[src/rtl/writeback_stage_if.sv]
// Retire-side handshake from execute plus the data-memory load response
// consumed by writeback_stage.
interface writeback_stage_if;
  logic        in_valid;
  logic        in_ready;
  logic [4:0]  in_rd;
  logic [1:0]  in_wb_sel;
  logic [2:0]  in_funct3;
  logic [31:0] in_alu;
  logic [31:0] in_pc4;
  logic        mem_rvalid;
  logic [31:0] mem_rdata;

  modport master (
    output in_valid, in_rd, in_wb_sel, in_funct3, in_alu, in_pc4,
    output mem_rvalid, mem_rdata,
    input  in_ready
  );

  modport slave (
    input  in_valid, in_rd, in_wb_sel, in_funct3, in_alu, in_pc4,
    input  mem_rvalid, mem_rdata,
    output in_ready
  );
endinterface

[src/rtl/writeback_stage.sv]
// shrv32 writeback stage: selects the retiring result and drives one registered
// register-file write per instruction. Optional macro WB_RETIRE_CNT_EN adds a retire counter.
//
// state     | meaning
// IDLE      | ready for the next retiring instruction
// WAIT_LOAD | load accepted, waiting for mem_rvalid or timeout
// COMMIT    | write-port cycle (WE high unless suppressed)
module writeback_stage #(
  parameter int unsigned LOAD_TIMEOUT = 255
) (
  input  logic               CLK,
  input  logic               RST,
  writeback_stage_if.slave   bus,
  output logic               WE,
  output logic [4:0]         A3,
  output logic [31:0]        WB,
  output logic               load_err,
  output logic [31:0]        retire_count
);

  typedef enum logic [1:0] {IDLE, WAIT_LOAD, COMMIT} state_t;

  localparam logic [15:0] TO_LAST = 16'(LOAD_TIMEOUT - 1);

  localparam logic [2:0] F3_LB  = 3'b000;
  localparam logic [2:0] F3_LH  = 3'b001;
  localparam logic [2:0] F3_LW  = 3'b010;
  localparam logic [2:0] F3_LBU = 3'b100;
  localparam logic [2:0] F3_LHU = 3'b101;

  state_t      state_q, state_d;
  logic        we_q, we_d;
  logic [4:0]  a3_q, a3_d;
  logic [31:0] wb_q, wb_d;
  logic        err_q, err_d;
  logic [15:0] cnt_q, cnt_d;
  logic [4:0]  rd_q, rd_d;
  logic [2:0]  funct3_q, funct3_d;
  logic [1:0]  addr_q, addr_d;

  logic        load_bad;
  logic [7:0]  byte_sel;
  logic [15:0] half_sel;
  logic [31:0] load_ext;

  assign bus.in_ready = (state_q == IDLE);

  // Illegal width or misaligned address rejects the load at accept time.
  always_comb begin
    load_bad = 1'b0;
    case (bus.in_funct3)
      F3_LB, F3_LBU: load_bad = 1'b0;
      F3_LH, F3_LHU: load_bad = bus.in_alu[0];
      F3_LW:         load_bad = (bus.in_alu[1:0] != 2'b00);
      default:       load_bad = 1'b1;
    endcase
  end

  always_comb begin
    byte_sel = bus.mem_rdata[{addr_q, 3'b000} +: 8];
    half_sel = addr_q[1] ? bus.mem_rdata[31:16] : bus.mem_rdata[15:0];
    case (funct3_q)
      F3_LB:   load_ext = {{24{byte_sel[7]}}, byte_sel};
      F3_LBU:  load_ext = {24'h0, byte_sel};
      F3_LH:   load_ext = {{16{half_sel[15]}}, half_sel};
      F3_LHU:  load_ext = {16'h0, half_sel};
      default: load_ext = bus.mem_rdata;
    endcase
  end

  always_comb begin
    state_d  = state_q;
    we_d     = 1'b0;
    a3_d     = a3_q;
    wb_d     = wb_q;
    err_d    = 1'b0;
    cnt_d    = cnt_q;
    rd_d     = rd_q;
    funct3_d = funct3_q;
    addr_d   = addr_q;

    case (state_q)
      IDLE: begin
        if (bus.in_valid) begin
          rd_d     = bus.in_rd;
          funct3_d = bus.in_funct3;
          addr_d   = bus.in_alu[1:0];
          case (bus.in_wb_sel)
            2'd0, 2'd2: begin
              state_d = COMMIT;
              if (bus.in_rd != 5'd0) begin
                we_d = 1'b1;
                a3_d = bus.in_rd;
                wb_d = (bus.in_wb_sel == 2'd0) ? bus.in_alu : bus.in_pc4;
              end
            end
            2'd1: begin
              if (load_bad) begin
                err_d = 1'b1;
              end else begin
                state_d = WAIT_LOAD;
                cnt_d   = 16'd0;
              end
            end
            default: state_d = COMMIT;
          endcase
        end
      end
      WAIT_LOAD: begin
        // Data arriving on the last allowed cycle still completes the load.
        if (bus.mem_rvalid) begin
          state_d = COMMIT;
          if (rd_q != 5'd0) begin
            we_d = 1'b1;
            a3_d = rd_q;
            wb_d = load_ext;
          end
        end else if (cnt_q == TO_LAST) begin
          err_d   = 1'b1;
          state_d = IDLE;
        end else begin
          cnt_d = cnt_q + 16'd1;
        end
      end
      COMMIT:  state_d = IDLE;
      default: state_d = IDLE;
    endcase
  end

  always_ff @(posedge CLK) begin
    if (!RST) begin
      state_q  <= IDLE;
      we_q     <= 1'b0;
      a3_q     <= 5'd0;
      wb_q     <= 32'd0;
      err_q    <= 1'b0;
      cnt_q    <= 16'd0;
      rd_q     <= 5'd0;
      funct3_q <= 3'd0;
      addr_q   <= 2'd0;
    end else begin
      state_q  <= state_d;
      we_q     <= we_d;
      a3_q     <= a3_d;
      wb_q     <= wb_d;
      err_q    <= err_d;
      cnt_q    <= cnt_d;
      rd_q     <= rd_d;
      funct3_q <= funct3_d;
      addr_q   <= addr_d;
    end
  end

  assign WE       = we_q;
  assign A3       = a3_q;
  assign WB       = wb_q;
  assign load_err = err_q;

`ifdef WB_RETIRE_CNT_EN
  logic [31:0] retire_q, retire_d;

  always_comb begin
    retire_d = retire_q + 32'((state_q == COMMIT) ? 1 : 0);
  end

  always_ff @(posedge CLK) begin
    if (!RST) retire_q <= 32'd0;
    else      retire_q <= retire_d;
  end

  assign retire_count = retire_q;
`else
  assign retire_count = 32'd0;
`endif

endmodule

[src/flat_wrapper.sv]
// flat-port wrapper written by rule: the top's interface ports become plain ports
module writeback_stage_flat 
#(
  parameter int unsigned LOAD_TIMEOUT = 255
)
  (CLK, RST, WE, A3, WB, load_err, retire_count, bus_in_valid, bus_in_rd, bus_in_wb_sel, bus_in_funct3, bus_in_alu, bus_in_pc4, bus_mem_rvalid, bus_mem_rdata, bus_in_ready);
  writeback_stage_if bus_i ();
  input  logic CLK;
  input  logic RST;
  output logic WE;
  output logic [4:0] A3;
  output logic [31:0] WB;
  output logic load_err;
  output logic [31:0] retire_count;
  input wire logic [$bits(bus_i.in_valid)-1:0] bus_in_valid;
  input wire logic [$bits(bus_i.in_rd)-1:0] bus_in_rd;
  input wire logic [$bits(bus_i.in_wb_sel)-1:0] bus_in_wb_sel;
  input wire logic [$bits(bus_i.in_funct3)-1:0] bus_in_funct3;
  input wire logic [$bits(bus_i.in_alu)-1:0] bus_in_alu;
  input wire logic [$bits(bus_i.in_pc4)-1:0] bus_in_pc4;
  input wire logic [$bits(bus_i.mem_rvalid)-1:0] bus_mem_rvalid;
  input wire logic [$bits(bus_i.mem_rdata)-1:0] bus_mem_rdata;
  output wire logic [$bits(bus_i.in_ready)-1:0] bus_in_ready;
  assign bus_i.in_valid = bus_in_valid;
  assign bus_i.in_rd = bus_in_rd;
  assign bus_i.in_wb_sel = bus_in_wb_sel;
  assign bus_i.in_funct3 = bus_in_funct3;
  assign bus_i.in_alu = bus_in_alu;
  assign bus_i.in_pc4 = bus_in_pc4;
  assign bus_i.mem_rvalid = bus_mem_rvalid;
  assign bus_i.mem_rdata = bus_mem_rdata;
  assign bus_in_ready = bus_i.in_ready;
  writeback_stage #(.LOAD_TIMEOUT(LOAD_TIMEOUT)) u_core (.CLK(CLK), .RST(RST), .bus(bus_i), .WE(WE), .A3(A3), .WB(WB), .load_err(load_err), .retire_count(retire_count));
endmodule
[config.mk]
export PLATFORM = asap7
export DESIGN_NAME = writeback_stage_flat
export DESIGN_NICKNAME = d
export VERILOG_FILES = /design/src/rtl/writeback_stage_if.sv /design/src/rtl/writeback_stage.sv /design/src/flat_wrapper.sv
export SDC_FILE = /design/constraint.sdc
export NUM_CORES = 1
export LEC_CHECK = 0
export BUFFER_PORTS_ARGS = -buffer_cell BUFx2_ASAP7_75t_R
export CORE_ASPECT_RATIO = 0.7
export CORE_MARGIN = 1
export CORE_UTILIZATION = 35
export CORNER = BC
export CTS_CLUSTER_SIZE = 30
export DETAILED_ROUTE_END_ITERATION = 6
export SLEW_MARGIN = 25
export SYNTH_ARGS = -nofsm -noshare
export SYNTH_HDL_FRONTEND = slang
export SYNTH_SLANG_ARGS = --single-unit
export TNS_END_PERCENT = 1
[constraint.sdc]
# times in ps, capacitances in fF
create_clock -name CLK -period 325 [get_ports CLK]
set_input_delay 65 -clock CLK [delete_from_list [all_inputs] [get_ports CLK]]
set_output_delay 65 -clock CLK [all_outputs]
set_load 1 [all_outputs]
==> results of run 1 <==
-- registers in the layout, summed over array words and instances, names as in the netlist --
| name | count |
|---|---|
| u_core.WE | 1 |
| u_core.cnt_q | 16 |
| u_core.WB | 32 |
| u_core.load_err | 1 |
| u_core.addr_q | 2 |
| u_core.A3 | 5 |
| u_core.funct3_q | 3 |
| u_core.rd_q | 5 |
| u_core.state_q | 2 |
-- how the worst max path moves through the flow --
stage / from / end / slack, ps / cells past startpoint
after floorplan: bus_in_valid / u_core.cnt_q[8] / 72 / 7
final: u_core.state_q[0] / u_core.WB[31] / 85 / 6
after global placement: bus_in_alu[0] / u_core.cnt_q[8] / 54 / 7
after global routing: u_core.addr_q[1] / u_core.WB[28] / 75 / 7
after detailed placement: bus_in_alu[0] / u_core.cnt_q[8] / 53 / 7
after CTS: u_core.state_q[1] / u_core.cnt_q[13] / 85 / 7
-- per-stage QoR --
step | utilization (%) | worst slack [ps] | hold slack (ps)
after CTS | 42.5 | 85.3 | 35.0
after global placement | 41.3 | 53.8 | 43.2
final | 42.5 | 84.7 | 36.7
after floorplan | - | 72.1 | 44.9
after detailed placement | 41.3 | 52.7 | 43.5
after global routing | 42.5 | 75.1 | 33.3
-- cells in the final DEF, fill, tap and decap left out, drive strengths merged --
master / count
OR5: 5
OA21: 12
AND3: 14
OA33: 1
AND4: 3
BUF: 168
CKINVDC: 1
INV: 63
AO32: 26
NAND2: 20
OA211: 27
AO211: 2
OR4: 5
NOR3: 1
DFFHQN: 67
AND2: 84
AOI211: 1
OR3: 9
XOR2: 3
AO221: 38
NOR2: 3
AO22: 2
OAI21: 4
AO21: 63
AND5: 4
TIELO: 32
OR2: 6
OA31: 2
AO33: 1
-- routing by layer --
| layer | share of wire [%] | global-route usage, % |
|---|---|---|
| M7 | 0 | 0 |
| M6 | 0 | 0 |
| M5 | 6.3 | 3.83 |
| M4 | 12 | 3.93 |
| M3 | 39 | 14.4 |
| M2 | 42 | 23.0 |
-- power by group --
group | total (W) | switching [W] | leakage (nW) | internal, W
Sequential | 0.000344 | 0.00000861 | 11.0 | 0.000335
Clock | 0.000260 | 0.000134 | 1.62 | 0.000126
Combinational | 0.000209 | 0.000101 | 33.3 | 0.000108
-- critical path, cell delays in order (launching register included) --
cell,delay [ps]
DFFHQNx1,48
INVx1,16
BUFx3,30
NAND2x1,13
OA33x2,48
AND2x2,40
AO32x1,30
-- cells by family after synthesis --
kind of cell	after synthesis
AOI/OAI and AO/OA	179
and+or+nand+nor	154
buffers and inverters	126
DFF	67
xor gates and xnor gates	3
other	1
-- layout make-up --
| cell class | instances | area (um2) |
|---|---|---|
| fillers | 928 | 101 |
| multi-input cells | 336 | 35.1 |
| flip-flops and latches | 67 | 19.5 |
| repair buffers | 157 | 11.6 |
| inverters | 59 | 2.60 |
| well taps | 82 | 2.39 |
| clock buffers | 11 | 1.47 |
| tie cells | 32 | 1.40 |
| clock inverters | 5 | 0.700 |
==> run_results.csv, run 1 <==
group,metric,value,unit
power_and_ir_drop,total_power,0.000812,W
placed_design,dp_hpwl,1390,um
routing,m3WireLength,702,um
sta,fmax,4.16,GHz
logic_synthesis,postSynthAreaPerCell,0.117,um2
logic_synthesis,yosysTopAreaCellShare,31.4,%
setup_path,r2r_end,"u_core.WB[31]",
power_and_ir_drop,powerDensity,10900,nW/um2
sta,skew,3.16,ps
power_and_ir_drop,p_leak,45.9,nW
outcome,status,"completed",
layout,fin_nets,772,
routing,wl_m4,225,um
clock_tree,cts.sinks,67,
layout,final_area,74.7,um2
setup_path,r2r_slack,85,ps
routing,route.vias.total,5539,
setup_path,cp-end-kind,"flip-flop",
logic_synthesis,synth_ff_type,"DFFHQNx1",
setup_path,critPathMaxFanout,25,
setup_path,cp_data_arrival_time,287,ps
logic_synthesis,ys_ff_latch,67,
clock_tree,cts_made_buffers,9,
die,io_pins,182,
setup_path,r2r_start,"u_core.state_q[0]",
routing,routed_wirelength,1810,um
sta,tightest_slew,110,ps
global_routing,grt_pass1_wl,2710,um
layout,drive_gt1_share,47.1,%
routing,drc,0,
clock_tree,cts.repair.resized,0,
setup_path,critPathKind,"flip-flop to flip-flop",
logic_synthesis,yosys.cell_count.top_type,"AND2x2",
die,core_area,176,um2
logic_synthesis,netlist_area,62.2,um2
logic_synthesis,synth_xor_xnor_area_share,0.774,%
global_routing,grt_pass1_vias,5067,
global_routing,grt_remaining_overflow,0,
sta,finalMaxSlewViolations,0,
logic_synthesis,synth_comb_area_leader,"compound AO/OA/AOI/OAI gates",
logic_synthesis,synthAdderAreaFrac,0,%
logic_synthesis,synthDistinctLibCells,33,
placed_design,placedInstanceArea,72.5,um2
sta,relSlewSlack,65.7,%
die,start_util,35.4,%
setup_path,reg2regPathDepth,6,
routing,vias_per_cell,7.40,
setup_path,start_kind,"flip-flop",
flow_run,maxCapViolCount,0,
clock_tree,htreeDepth,3,
sta,grt_setup_unrepaired,"false",
sta,hold_viol_final,0,
clock_tree,hold_buffers,0,
worst_hold_path,hold_path_depth,2,
logic_synthesis,synth_common_cells,"AND2x2 (83), DFFHQNx1 (67), BUFx2 (65)",
placed_design,dp.cells,733,
layout,antenna_cells,0,
setup_path,worstPathRequired,372,ps
routing,drtAntennaViolNets,0,
die,die_w,17.9,um
sta,setup_viol,0,
logic_synthesis,netlist_top_cells_area,"DFFHQNx1 (31%), AND2x2 (12%), AO221x1 (8.9%)",
global_routing,grt_max_degree,44,
clock_tree,root_buffer,"BUFx4",
logic_synthesis,ys_warn_count,1,
worst_hold_path,hold_path.class,"input pin to flip-flop",
die,die_y,13.2,um
routing,firstDrtPassIters,4,
global_routing,gr-usage-all-layers,9.08,%
logic_synthesis,yosys.area_share.simple,22.5,%
sta,fin_crit_sh,73.9,%
routing,routedLengthm2,768,um
power_and_ir_drop,irDropWorstVdd,3.61,mV
clock_tree,clk_latency,48,ps
worst_hold_path,worstHoldStart,"bus_in_funct3[2]",
logic_synthesis,synth_compound_area_share,33.1,%
layout,fin_cells,749,
die,core.rowCount,41,
clock_tree,clk_pin_slew_worst_paths,19,ps
die,die_area,236,um2
routing,first_iter_violations,198,
sta,finalCriticalPeriod,240,ps
worst_hold_path,min_to,"u_core.funct3_q[2]",
logic_synthesis,yosysSeqAreaShare,31.4,%
placed_design,finalWeightedCongestion,0.593,
sta,setup_tns,0,ps
logic_synthesis,synth_top_area_cell,"DFFHQNx1",
routing,routedWlPerCell,2.42,um
placed_design,io_buffer_count,149,
layout,area_delta_synth_final,20.1,%
clock_tree,postCtsSetupBuffers,0,
clock_tree,cts_tree,"built",
logic_synthesis,syn-instance-count,530,
clock_tree,cts_max_path_buffers,2,
logic_synthesis,async_flop_share,0,%
No activity file was read; power rests on OpenSTA's default activity.
==> inputs of run 2 (changes only) <==
- clock period: 325 -> 220 ps (I/O delays scaled with it)
==> run_results.csv, run 2 (same netlist as run 1, synthesis figures left out) <==
group,metric,value,unit
sta,skew,3.14,ps
routing,firstDrtPassIters,4,
global_routing,grt_remaining_overflow,0,
routing,first_iter_violations,183,
setup_path,worstPathRequired,260,ps
power_and_ir_drop,clock_power_share,36.7,%
sta,grt_setup_unrepaired,"false",
sta,fmax,4.71,GHz
die,core.rowCount,41,
setup_path,cp_data_arrival_time,253,ps
power_and_ir_drop,switching_share,25.9,%
clock_tree,clk_latency,48,ps
layout,final_area,78.0,um2
worst_hold_path,hold_path_depth,2,
sta,tightest_slew,75.5,ps
die,core_area,176,um2
layout,fin_nets,804,
routing,drc,0,
routing,routedLengthm2,733,um
worst_hold_path,hold_path.class,"input pin to flip-flop",
power_and_ir_drop,total_power,0.00131,W
setup_path,r2r_slack,8,ps
layout,nFillCells,930,
setup_path,r2r_end,"u_core.cnt_q[8]",
placed_design,io_buffer_count,149,
sta,fin_crit_sh,96.4,%
power_and_ir_drop,p_comb_share,24.5,%
setup_path,cp-end-kind,"flip-flop",
power_and_ir_drop,irDropWorstVdd,5.72,mV
layout,final_cell_mix,"BUFx2 (150), AND2x2 (83), DFFHQNx1 (67)",
setup_path,startpoint,"u_core.state_q[0]",
clock_tree,root_buffer,"BUFx4",
global_routing,grt_pass1_wl,2750,um
global_routing,grt_pass1_vias,5273,
sta,setup_viol,0,
power_and_ir_drop,p_leak,50.1,nW
routing,vias_per_cell,7.24,
placed_design,finalWeightedCongestion,0.608,
clock_tree,cts_max_path_buffers,2,
clock_tree,htreeDepth,3,
placed_design,dp_slack,-3.02,ps
placed_design,dp_hpwl,1420,um
clock_tree,cts.repair.resized,0,
sta,hold_viol_final,0,
flow_run,maxCapViolCount,0,
placed_design,dp.cells,765,
layout,drive_gt1_share,49.5,%
worst_hold_path,worstHoldStart,"bus_in_funct3[2]",
die,die_y,13.2,um
clock_tree,postCtsSetupBuffers,0,
routing,m3WireLength,736,um
layout,area_delta_synth_final,25.4,%
power_and_ir_drop,p_int,0.000973,W
sta,setup_ws,7.86,ps
setup_path,r2r_start,"u_core.state_q[0]",
sta,relSlewSlack,76.4,%
die,die_area,236,um2
layout,antenna_cells,0,
setup_path,critPathMaxFanout,4,
routing,routed_wirelength,1810,um
clock_tree,cts_tree,"built",
global_routing,grt_max_degree,30,
clock_tree,cts_made_buffers,9,
layout,largest_reg_flops,32,
die,start_util,35.4,%
layout,layout_commonest_cell,"BUFx2",
global_routing,gr-usage-all-layers,9.15,%
setup_path,reg2regPathDepth,6,
layout,fin_cells,781,
routing,routedWlPerCell,2.31,um
die,die_w,17.9,um
worst_hold_path,min_to,"u_core.funct3_q[2]",
clock_tree,hold_buffers,0,
power_and_ir_drop,powerDensity,16800,nW/um2
routing,route.vias.total,5658,
sta,finalMaxSlewViolations,0,
power_and_ir_drop,p_sw,0.000341,W
outcome,status,"completed",
routing,wl_m4,225,um
sta,setup_tns,0,ps
sta,finalCriticalPeriod,212,ps
placed_design,placedInstanceArea,75.5,um2
routing,drtAntennaViolNets,0,
power_and_ir_drop,power_frac_seq,38.8,%
clock_tree,clk_pin_slew_worst_paths,18,ps
die,io_pins,182,
setup_path,start_kind,"flip-flop",
setup_path,critPathKind,"flip-flop to flip-flop",
clock_tree,cts.sinks,67,
-- run 2: layout make-up --
| cell class | instances | area [um2] | area share (%) |
|---|---|---|---|
| Sequential cell | 67 | 19.5 | 25.0 |
| Multi-Input combinational cell | 336 | 35.1 | 44.9 |
| Inverter | 59 | 2.60 | 3.33 |
| Tie cell | 32 | 1.40 | 1.79 |
| Clock buffer | 16 | 2.57 | 3.29 |
| Tap cell | 82 | 2.39 | 3.06 |
| Timing Repair Buffer | 189 | 14.5 | 18.6 |
-- run 2: metrics by stage --
stage,hold slack (ps),util [%]
floorplan,44.9,-
global placement,43.3,42.9
detailed placement,43.3,42.9
CTS,14.5,44.4
global route,11.9,44.4
finish,15.8,44.4
-- run 2: routing by layer --
layer  vias up  part of all wire [%]  GRT usage, %
M1        2176                     -             -
M2        2883                    41          22.4
M3         477                    41          15.2
M4         116                    12          3.81
M5           4                   5.9          3.91
M6           2                     0             0
M7           -                  0.17         0.144
-- run 2: how the worst max path moves through the flow --
stage / slack, ps / to / cells past startpoint
3_5_place_dp: -3 / u_core.cnt_q[13] / 7
6_report: 8 / u_core.cnt_q[8] / 6
4_1_cts: 8 / u_core.cnt_q[8] / 6
2_1_floorplan: -5 / u_core.cnt_q[8] / 7
5_1_grt: 3 / u_core.cnt_q[8] / 6
3_3_place_gp: -3 / u_core.cnt_q[8] / 7
-- run 2: critical path: stages, from the launching register on --
cell	delay, ps
DFFHQNx1	48
OR2x2	21
OA31x2	20
OR5x1	36
OR5x1	38
XOR2x2	28
AND2x2	14
-- run 2: power groups by stage --
stage / sequential (W) / clock (W) / combinational [W]
final: 0.000509 / 0.000483 / 0.000322
after global routing: 0.000510 / 0.000502 / 0.000338
after CTS: 0.000510 / 0.000487 / 0.000321
after detailed placement: 0.000526 / 0 / 0.000320
after global placement: 0.000526 / 0 / 0.000318
after floorplan: 0.000524 / 0 / 0.000231
==> inputs of run 3 (changes only) <==
==> constraint.sdc (replaced) <==
# times in ps, capacitances in fF
create_clock -name CLK -period 220 [get_ports CLK]
set_input_delay 11 -clock CLK [delete_from_list [all_inputs] [get_ports CLK]]
set_output_delay 11 -clock CLK [all_outputs]
set_load 1 [all_outputs]
==> run_results.csv, run 3 (same netlist as run 1, synthesis figures left out) <==
group,metric,value,unit
routing,first_iter_violations,188,
routing,firstDrtPassIters,4,
clock_tree,cts_made_buffers,9,
flow_run,maxCapViolCount,0,
routing,wl_m4,251,um
power_and_ir_drop,p_sw,0.000345,W
setup_path,cp_data_arrival_time,256,ps
layout,layout_commonest_cell,"BUFx2",
clock_tree,cts_max_path_buffers,2,
global_routing,gr-usage-all-layers,8.97,%
clock_tree,clk_pin_slew_worst_paths,16,ps
sta,fmax,4.62,GHz
setup_path,critPathMaxFanout,4,
die,die_w,17.9,um
worst_hold_path,min_to,"u_core.cnt_q[10]",
layout,multi_input_area,35.1,um2
setup_path,reg2regPathDepth,6,
die,die_area,236,um2
layout,fin_util,46.6,%
clock_tree,htreeDepth,3,
layout,drive_gt1_share,53.4,%
power_and_ir_drop,powerDensity,16200,nW/um2
sta,setup_ws,3.67,ps
placed_design,finalWeightedCongestion,0.603,
worst_hold_path,hold_path.class,"input pin to flip-flop",
sta,relSlewSlack,71.0,%
clock_tree,postCtsSetupBuffers,0,
die,core_area,176,um2
clock_tree,clk_latency,47,ps
outcome,status,"completed",
global_routing,grt_pass1_wl,2720,um
power_and_ir_drop,switching_share,26.0,%
sta,finalCriticalPeriod,216,ps
layout,nFillCells,935,
global_routing,grt_remaining_overflow,0,
clock_tree,cts_tree,"built",
sta,grt_setup_unrepaired,"false",
routing,routedLengthm2,708,um
layout,regArea,19.5,um2
power_and_ir_drop,power_frac_seq,38.3,%
worst_hold_path,worstHoldStart,"RST",
power_and_ir_drop,clock_power_share,35.8,%
sta,skew,2.90,ps
routing,routedWlPerCell,2.16,um
placed_design,dp_slack,2.85,ps
layout,fin_nets,862,
sta,hold_viol_final,0,
setup_path,start_kind,"flip-flop",
global_routing,grt_max_degree,33,
layout,antenna_cells,0,
sta,setup_viol,0,
routing,top_layer,"M5",
sta,tightest_slew,92.9,ps
routing,drtAntennaViolNets,0,
setup_path,r2r_start,"u_core.state_q[0]",
layout,largest_reg_flops,32,
die,io_pins,182,
die,core.rowCount,41,
worst_hold_path,hold_path_depth,3,
setup_path,startpoint,"u_core.state_q[0]",
sta,finalMaxSlewViolations,0,
clock_tree,root_buffer,"BUFx4",
layout,final_cell_mix,"BUFx2 (218), AND2x2 (82), DFFHQNx1 (67)",
setup_path,critPathKind,"flip-flop to flip-flop",
setup_path,r2r_end,"u_core.cnt_q[8]",
power_and_ir_drop,p_comb_share,25.9,%
setup_path,worstPathRequired,259,ps
routing,routed_wirelength,1810,um
layout,area_delta_synth_final,31.8,%
power_and_ir_drop,p_leak,52.2,nW
routing,route.vias.total,5970,
sta,fin_hold_ws,4.26,ps
routing,vias_per_cell,7.12,
global_routing,grt_pass1_vias,5476,
routing,drc,0,
die,die_y,13.2,um
clock_tree,cts.sinks,67,
power_and_ir_drop,irDropWorstVdd,6.17,mV
die,start_util,35.4,%
sta,fin_crit_sh,98.3,%
placed_design,dp_hpwl,1390,um
setup_path,r2r_slack,4,ps
routing,m3WireLength,743,um
placed_design,io_buffer_count,149,
power_and_ir_drop,p_int,0.000984,W
setup_path,cp-end-kind,"flip-flop",
run 3: cell types whose count changed in the layout (fill, tap and decap cells not counted):
| cell | delta |
|---|---|
| AND2x2 | -1 |
| BUFx24 | -1 |
| BUFx12 | +2 |
| AND2x4 | +1 |
| BUFx6f | -2 |
| BUFx3 | -9 |
| BUFx2 | +68 |
run 3: metal layers:
metal	global-route usage, %	vias up
M6	0	0
M5	3.93	0
M4	3.90	115
M7	0	-
M1	-	2292
M2	21.3	3056
M3	15.3	507
run 3: worst max-delay path by stage:
stage | slack (ps) | endpoint | cells after the start
3_5_place_dp | 3 | u_core.cnt_q[8] | 6
5_1_grt | 1 | u_core.cnt_q[8] | 6
3_3_place_gp | 5 | u_core.cnt_q[8] | 6
4_1_cts | 3 | u_core.WB[31] | 6
6_report | 4 | u_core.cnt_q[8] | 6
2_1_floorplan | -7 | u_core.cnt_q[8] | 7
run 3: per-stage QoR:
stage	instance area, um2	power [W]	instances	setup TNS [ps]
global placement	74.4	0.000837	754	0
CTS	81.9	0.00133	839	0
floorplan	63.6	0.000755	561	-6.56
detailed placement	74.4	0.000839	754	0
finish	82.0	0.00133	839	0
global route	82.0	0.00137	839	0
run 3: final cells by class:
type                            count  share of cell area, %
Multi-Input combinational cell    336                   42.8
Sequential cell                    67                   23.8
Timing Repair Buffer              247                   22.5
Inverter                           59                   3.17
Clock buffer                       16                   3.08
Tap cell                           82                   2.92
Tie cell                           32                   1.71
run 3: critical path, stage by stage, from the launching register on:
cell      delay, ps
DFFHQNx1         48
OR2x2            22
OA31x2           20
OR5x1            37
OR5x1            39
XOR2x2           29
AND2x2           14
run 3: power groups by stage:
| stage | clock network [W] | logic [W] | registers [W] |
|---|---|---|---|
| 6_report | 0.000476 | 0.000344 | 0.000509 |
| 3_3_place_gp | 0 | 0.000311 | 0.000526 |
| 3_5_place_dp | 0 | 0.000313 | 0.000526 |
| 5_1_grt | 0.000496 | 0.000360 | 0.000510 |
| 2_1_floorplan | 0 | 0.000231 | 0.000524 |
| 4_1_cts | 0.000481 | 0.000342 | 0.000509 |
run 3: repair_timing:
| action | in CTS | in global routing |
|---|---|---|
| hold buffers | 69 | 0 |
| resized for setup | 0 | 1 |
| endpoints found under the setup margin | 0 | 3 |
| endpoints found under the hold margin | 38 | 0 |
